## src/rtl/fifo_rd_stream.sv

```systemverilog
// rtl/fifo_rd_stream.sv - fifo_syn read stage: rden/valid pull to valid/ready stream with packet framing
module fifo_rd_stream #(
  parameter int DWTH    = 8,
  parameter int SKID_AW = 2,
  parameter int PKT_LEN = 16
) (
  input  logic            clk,
  input  logic            rst,
  input  logic            enable,
  input  logic            fifo_empty,
  output logic            fifo_rden,
  input  logic [DWTH-1:0] fifo_dout,
  input  logic            fifo_valid,
  output logic [DWTH-1:0] m_data,
  output logic            m_valid,
  input  logic            m_ready,
  output logic            m_last,
  output logic            busy,
  output logic            err_ovf
);

  localparam int                SKID_DEPTH = 2 ** SKID_AW;
  localparam logic [SKID_AW:0]  OCC_FULL   = (SKID_AW + 1)'(SKID_DEPTH);
  localparam logic [SKID_AW+1:0] CREDITS   = (SKID_AW + 2)'(SKID_DEPTH);
  localparam logic [15:0]       LAST_BEAT  = 16'(PKT_LEN - 1);

  typedef enum logic [1:0] {IDLE, RUN, STOP} state_t;

  state_t              state, state_nxt;
  logic [DWTH-1:0]     mem [SKID_DEPTH];
  logic [SKID_AW-1:0]  wptr, rptr;
  logic [SKID_AW:0]    occ, infl;
  logic [15:0]         bcnt;
  logic                pop, full, push_ok, issued;
  logic [SKID_AW+1:0]  committed;

  assign m_valid = (occ != '0);
  assign m_data  = mem[rptr];
  assign m_last  = m_valid && (bcnt == LAST_BEAT);
  assign busy    = (state != IDLE);

  always_comb begin
    pop       = m_valid && m_ready;
    full      = (occ == OCC_FULL);
    push_ok   = fifo_valid && (!full || pop);
    issued    = fifo_rden && !fifo_empty;
    // The read already requested this cycle holds a credit until it shows up in infl.
    committed = {1'b0, occ} + {1'b0, infl} + (SKID_AW + 2)'(fifo_rden);
  end

  always_comb begin
    state_nxt = state;
    case (state)
      IDLE:    if (enable) state_nxt = RUN;
      RUN:     if (!enable) state_nxt = STOP;
      STOP: begin
        if (enable)                          state_nxt = RUN;
        else if (infl == '0 && occ == '0)    state_nxt = IDLE;
      end
      default: state_nxt = IDLE;
    endcase
  end

  always_ff @(posedge clk) begin
    if (rst) begin
      state     <= IDLE;
      fifo_rden <= 1'b0;
      wptr      <= '0;
      rptr      <= '0;
      occ       <= '0;
      infl      <= '0;
      bcnt      <= '0;
      err_ovf   <= 1'b0;
      for (int i = 0; i < SKID_DEPTH; i++) mem[i] <= '0;
    end else begin
      state <= state_nxt;
      // Gating on enable keeps the RUN->STOP edge from issuing one more read.
      fifo_rden <= (state == RUN) && enable && !fifo_empty && (committed < CREDITS);

      if (push_ok) begin
        mem[wptr] <= fifo_dout;
        wptr      <= wptr + 1'b1;
      end
      if (fifo_valid && full && !pop) err_ovf <= 1'b1;

      if (pop) begin
        rptr <= rptr + 1'b1;
        bcnt <= (bcnt == LAST_BEAT) ? 16'd0 : bcnt + 16'd1;
      end

      if (push_ok && !pop)      occ <= occ + 1'b1;
      else if (!push_ok && pop) occ <= occ - 1'b1;

      if (issued && !fifo_valid)                   infl <= infl + 1'b1;
      else if (!issued && fifo_valid && infl != '0) infl <= infl - 1'b1;
    end
  end

endmodule
```

## config.mk

```make
export PLATFORM = ihp-sg13g2
export DESIGN_NAME = fifo_rd_stream
export DESIGN_NICKNAME = d
export VERILOG_FILES = /design/src/rtl/fifo_rd_stream.sv
export SDC_FILE = /design/constraint.sdc
export NUM_CORES = 1
export LEC_CHECK = 0
export ABC_CLOCK_PERIOD_IN_PS = 1400
export BUFFER_PORTS_ARGS = -buffer_cell sg13g2_buf_2
export CORE_ASPECT_RATIO = 2
export CORE_MARGIN = 30
export CORE_UTILIZATION = 50
export CTS_CLUSTER_SIZE = 5
export DETAILED_ROUTE_END_ITERATION = 10
export HOLD_SLACK_MARGIN = 0.15
export PLACE_DENSITY_LB_ADDON = 0.1
export REMOVE_ABC_BUFFERS = 1
export SLEW_MARGIN = 20
export SYNTH_ARGS = -nofsm -noshare
export SYNTH_HDL_FRONTEND = slang
export SYNTH_SLANG_ARGS = --single-unit
```

## constraint.sdc

```tcl
create_clock -name clk -period 1.4 [get_ports clk]
set_input_delay 0.07 -clock clk [delete_from_list [all_inputs] [get_ports clk]]
set_output_delay 0.07 -clock clk [all_outputs]
set_load 0.01 [all_outputs]
```

==> impl_metrics.ini, run 1 <==
[timing]
max-slew-margin-rel_pct = 83.9
finalSetupViolCount = 0
drv_fanout = 1
fin_ws_ns = 0.196
period_needed_ns = 1.20
hold_viol_final = 0
tns_ns = 0
period_share_pct = 86.0
tightestPinTransition_ns = 0.403
skew_ns = 0.00797
max_freq_ghz = 0.831
drv_slew = 0
grt_setup_unrepaired = false

[global_routing]
gr-total-overflow = 0
grt_use_total_pct = 5.11
antenna_found_initial = 0
grt_max_degree = 17
grt_pass1_vias = 2729
grt_pass1_wl_um = 16900

[final_layout]
drive_above_1_share_pct = 11.3
multi_input_area_mm2 = 0.00265
insertedDiodeCount = 0
layout.nets = 466
area_growth_pct = 26.7
fill_cells = 584
register_area_mm2 = 0.00314

[clocking]
numClockSinks = 64
cts_tree = built
cts_resized = 0
root_buffer = buf_8
clock_latency_ns = 0.29
clk_pin_slew_worst_paths_ns = 0.03
cts_max_path_buffers = 2
cts_htree_levels = 4
cts_buffers = 17

[synthesis]
avgSynthCellArea_um2 = 18.6
yosys.area.top_type = dfrbpq_1
synth_area_mm2 = 0.00608
synth_ff_type = dfrbpq_1
ys_seq_elements = 64
synth_most_common_cell = dfrbpq_1
ys_warn_count = 1
synth_cells = 327
synth_area_leaders = dfrbpq_1, mux2_1, mux4_1
synth_top_area_share_pct = 51.6
synth-seq-area-share_pct = 51.6
synthTopCellsByCount = dfrbpq_1, o21ai_1, nand4_1, nor2b_1, nand2b_1
synth_cell_types = 35

[detailed_routing]
wl_metal4_um = 177
vias = 2638
drc = 0
dr.pass1.iters = 4
finalWirelength_um = 10500
drt-initial-drc-count = 212
vias_per_cell = 5.86
drt-metal2-wl_um = 5710
antenna_left = 0
wl_metal3_um = 4620
wl_per_cell_um = 23.4

[power_and_ir_drop]
leakagePower_nw = 320
cellPowerDensity_mw_per_mm2 = 684
ir_worst_vdd_uv = 4470

[floorplanning]
die-area_mm2 = 0.0298
fp.dieW_um = 138
die_h_um = 216
initial_core_util_pct = 50.7
coreArea_mm2 = 0.0120
num_rows = 41
taps = 0
top_level_ports = 27

[worst_setup_path]
path_cells = or3_1 -> buf_1 -> nand2_1 -> mux2_2 -> mux2_1
crit_type = register to register
worstPathArrival_ns = 1.37
timing.rr.end = occ[0]$_SDFFE_PP0P_
critPathMaxStageDelay_ns = 0.25
worstPathRequired_ns = 1.57
critPathMaxFanout = 8
r2r-start = occ[1]$_SDFFE_PP0P_
r2r_cells = 5
r2r_slack_ns = 0.20
cpMaxStageDelayCell = dfrbpq_1
cp-end-kind = register
start_kind = register

[worst_hold_path]
min_from = enable
min_path_type = primary input to register
holdPathEnd = state[1]$_SDFFE_PP0P_
whs_path_depth = 3

[place]
dpl.hpwl_um = 7790
gp_congestion = 0.492
post-place-ws_ns = 0.197
io_buffers = 26

[status]
failed_checks = max-fanout violations
status = complete, but fails checks

[run]
cap_violations = 0
-- area by class of cell --
cell class	count	area share, %
clock buffers	17	9.73
tie cells	64	6.03
inverters	10	0.778
multi-input cells	230	34.4
flip-flops and latches	64	40.7
repair buffers	65	8.29
-- worst max-delay path, delay by kind of cell (launching register included) --
family        cells  cell delay (ns)
buf+inv           1             0.17
mux               2             0.33
simple gates      2             0.33
flops             1             0.25
-- report_power, final --
part	switching, W	internal [W]
Clock	0.000629	0.00171
Combinational	0.000166	0.000181
Sequential	0.0000310	0.00256
-- routing by layer --
metal,vias up,part of all wire [%],track usage [%]
Metal5,-,0,0
Metal4,0,1.7,0
Metal3,36,44,8.01
Metal2,1187,54,13.1
Metal1,1415,-,-
-- placed cells by master (no fill, tap or decap), types with 4 or more instances in the layout --
master | netlist | routed
xor2_1 | 8 | 8
nand2b_1 | 20 | 20
or3_1 | 10 | 10
nor2_1 | 16 | 16
nor3_1 | 11 | 11
nand3_1 | 12 | 12
nand2_1 | 9 | 9
and3_1 | 4 | 4
dfrbpq_1 | 64 | 64
nor2b_1 | 22 | 22
nor4_1 | 4 | 4
dlygate4sd3_1 | 0 | 13
buf_2 | 5 | 27
buf_16 | 1 | 16
nand4_1 | 22 | 22
inv_1 | 9 | 9
tiehi | 1 | 64
mux2_1 | 17 | 17
buf_1 | 15 | 25
a21oi_1 | 19 | 19
o21ai_1 | 29 | 29
mux4_1 | 8 | 8
-- cells by family (layout without fill, tap and decap cells) --
group / Yosys count / count (layout) / synth area share (%)
compound gates: 51 / 51 / 7.82
flops: 64 / 64 / 51.6
other cells: 1 / 64 / 0.119
mux: 26 / 26 / 10.4
buf+inv: 32 / 92 / 4.66
simple gates: 143 / 143 / 23.0
xor+xnor: 10 / 10 / 2.39
-- state kept, by name, summed over array words and instances, names as in the netlist, named ones only --
signal	cells
rptr	2
infl	3
wptr	2
fifo_rden	1
state	2
bcnt	16
occ	3
err_ovf	1
mem	32
-- worst max path at each step --
stage                    startpoint                       to  slack, ns  depth (start not counted)
2_1_floorplan   occ[0]$_SDFFE_PP0P_  mem[2][0]$_SDFFCE_PN0P_      -0.01                          4
3_3_place_gp    occ[1]$_SDFFE_PP0P_      occ[0]$_SDFFE_PP0P_       0.23                          5
3_5_place_dp    occ[1]$_SDFFE_PP0P_      occ[0]$_SDFFE_PP0P_       0.20                          5
4_1_cts         occ[1]$_SDFFE_PP0P_      occ[0]$_SDFFE_PP0P_       0.18                          5
5_1_grt        bcnt[5]$_SDFFE_PP0P_                   m_last       0.08                          4
6_report        occ[1]$_SDFFE_PP0P_      occ[0]$_SDFFE_PP0P_       0.20                          5
-- what timing repair did --
action                    CTS  global route
hold buffers               13             0
hold endpoints to repair   43             0
setup buffers               0             0
-- per-stage QoR --
| stage | cell area [µm²] | utilization, % | power [W] | cells | hold WS (ns) |
|---|---|---|---|---|---|
| floorplan | 6310 | - | 0.00281 | 368 | 0.123 |
| global placement | 6740 | 56.3 | 0.00293 | 420 | 0.202 |
| detailed placement | 6740 | 56.3 | 0.00293 | 420 | 0.207 |
| CTS | 7700 | 64.3 | 0.00531 | 450 | 0.253 |
| global route | 7700 | 64.3 | 0.00542 | 450 | 0.262 |
| finish | 7700 | 64.3 | 0.00527 | 450 | 0.274 |
(Power assumes the default switching activity.)
==> inputs of run 2 (changes only) <==
Settings changed: ABC_AREA from default to 1, CORE_UTILIZATION 50 to 40.
==> impl_metrics.ini, run 2 <==
[global_routing]
grt_max_degree = 17
antenna_found_initial = 0
grt_use_total_pct = 4.90
gr-total-overflow = 0
grt_pass1_wl_um = 16900
grt_pass1_vias = 2670

[floorplanning]
num_rows = 44
initial_core_util_pct = 40.4
taps = 0
coreArea_mm2 = 0.0139
top_level_ports = 27
fp.dieW_um = 144
die-area_mm2 = 0.0327
die_h_um = 228

[timing]
drv_fanout = 1
skew_ns = 0.00967
tns_ns = 0
max-slew-margin-rel_pct = 91.6
hold_viol_final = 0
finalSetupViolCount = 0
period_share_pct = 95.0
grt_setup_unrepaired = true
period_needed_ns = 1.33
fin_ws_ns = 0.0697
drv_slew = 0
tightestPinTransition_ns = 0.211
max_freq_ghz = 0.752

[worst_setup_path]
crit_family = simple AND/OR/NAND/NOR gates
cpMaxStageDelayCell = nor3_2
cp-startpoint = occ[1]$_SDFFE_PP0P_
critPathMaxStageDelay_ns = 0.20
cp-end-kind = register
worstPathRequired_ns = 1.58
crit_type = register to register
path_cells = nor2_2 -> a21oi_2 -> nand4_1 -> nor3_2 -> nand4_1 -> nor3_2 -> and2_1 -> nor2_2 -> nor2_2
start_kind = register
crit_path_end = bcnt[14]$_SDFFE_PP0P_
timing.rr.end = bcnt[14]$_SDFFE_PP0P_
r2r_slack_ns = 0.07
r2r_cells = 9
path_common_cell = nor2_2
crit_buf_inv = 0
worstPathArrival_ns = 1.51
cp.depth = 9
critPathMaxFanout = 5
r2r-start = occ[1]$_SDFFE_PP0P_

[detailed_routing]
drt-initial-drc-count = 109
vias_per_cell = 5.22
dr.pass1.iters = 4
drc = 0
antenna_left = 0
wl_per_cell_um = 21.5
vias = 2618
finalWirelength_um = 10800

[synthesis]
synth_cell_types = 28
synth-compound-area-share_pct = 13.6
ys_warn_count = 1
synth_mux_area_share_pct = 2.58
synth_top_area_share_pct = 55.8
yosys.area.top_type = dfrbpq_1
synth_most_common_cell = dfrbpq_1
synth-seq-area-share_pct = 55.8
synthTopCellsByCount = dfrbpq_1, nand2_1, inv_1
synth_area_mm2 = 0.00562
synth_area_leaders = dfrbpq_1, nand2_1, inv_1
synth_simple_gate_area_share_pct = 20.4
synth_cells = 361
synthXorXnorAreaFrac_pct = 0.775
avgSynthCellArea_um2 = 15.6
synth_comb_area_leader = simple AND/OR/NAND/NOR gates
synth_ff_type = dfrbpq_1
ys_seq_elements = 64

[run]
cap_violations = 0

[clocking]
clk_pin_slew_worst_paths_ns = 0.03
root_buffer = buf_8
cts_max_path_buffers = 2
clock_latency_ns = 0.30
cts_tree = built
numClockSinks = 64
cts_buffers = 17
cts_htree_levels = 4

[place]
post-place-ws_ns = 0.0566
io_buffers = 26
gp_congestion = 0.492
dpl.hpwl_um = 8350

[final_layout]
reg.largest.list = mem (32), bcnt (16)
insertedDiodeCount = 0
area_growth_pct = 32.9
largest_register_ffs = 32
layout.nets = 518
final_common_cell = tiehi
drive_above_1_share_pct = 12.4
regMostFlops = mem
final_util_pct = 53.7
final_cell_mix = tiehi, dfrbpq_1, nand2_1

[power_and_ir_drop]
leakagePower_nw = 439
ir_worst_vdd_uv = 8510
cellPowerDensity_mw_per_mm2 = 777

[worst_hold_path]
min_from = enable
min_path_type = primary input to register

[status]
failed_checks = max-fanout violations
status = complete, but fails checks
==> run 2: cell count changes in the layout (fill, tap and decap cells not counted), moves of 10 or more <==
cell,change
nand2_1,+49
inv_1,+46
nand2b_1,-20
nor2_1,+20
nand4_1,-19
nor2b_1,-18
a21oi_1,+13
or3_1,-10
==> run 2: worst min-delay path by stage <==
stage | end | slack (ns) | cells after the start
after floorplan | err_ovf$_SDFFE_PP0P_ | 0.12 | 1
after global placement | state[1]$_SDFFE_PP0P_ | 0.21 | 2
after detailed placement | state[1]$_SDFFE_PP0P_ | 0.22 | 2
after CTS | state[1]$_SDFFE_PP0P_ | 0.26 | 3
after global routing | state[1]$_SDFFE_PP0P_ | 0.26 | 3
final | state[1]$_SDFFE_PP0P_ | 0.28 | 3
==> run 2: worst min-delay path, cell delays in order <==
cell and delay (ns):
dlygate4sd3_1 0.35, buf_2 0.08, nor4_1 0.04
==> run 2: cell families after synthesis <==
| group | count (synthesis) |
|---|---|
| buffers and inverters | 65 |
| multiplexers | 8 |
| flip-flops | 64 |
| AND/OR/NAND/NOR | 141 |
| AO/OA/AOI/OAI | 79 |
| other | 1 |
| XOR/XNOR | 3 |
==> run 2: final cells by class <==
class | count | area, µm²
inverters | 56 | 310
repair buffers | 70 | 680
flip-flops and latches | 64 | 3140
fillers | 812 | 6430
tie cells | 64 | 464
clock buffers | 17 | 749
multi-input cells | 231 | 2120
==> run 2: report_power, final <==
part,switching (W),internal (W)
Sequential,0.0000716,0.00270
Clock,0.000644,0.00171
Combinational,0.000417,0.000258
Total,0.00113,0.00466
==> run 2: stage by stage <==
stage	total power (W)	instances	cell area [µm²]	hold WS, ns
final	0.00580	502	7460	0.280
after global routing	0.00603	502	7460	0.264
after CTS	0.00584	496	7390	0.263
after detailed placement	0.00343	466	6430	0.219
after global placement	0.00342	466	6430	0.214
after floorplan	0.00317	415	6010	0.123
==> run 2: routing by layer <==
metal / up-vias / global-route usage, % / wire length (µm)
Metal5: - / 0 / 0
Metal4: 0 / 0 / 519
Metal3: 38 / 6.39 / 3930
Metal2: 1121 / 14.0 / 6330
Metal1: 1459 / - / -
==> run 2: repair_timing <==
item / CTS / global route
gates resized for setup: 0 / 8
endpoints found under the hold margin: 41 / 0
setup buffers: 0 / 6
setup endpoints to repair: 0 / 10
hold buffers: 13 / 0
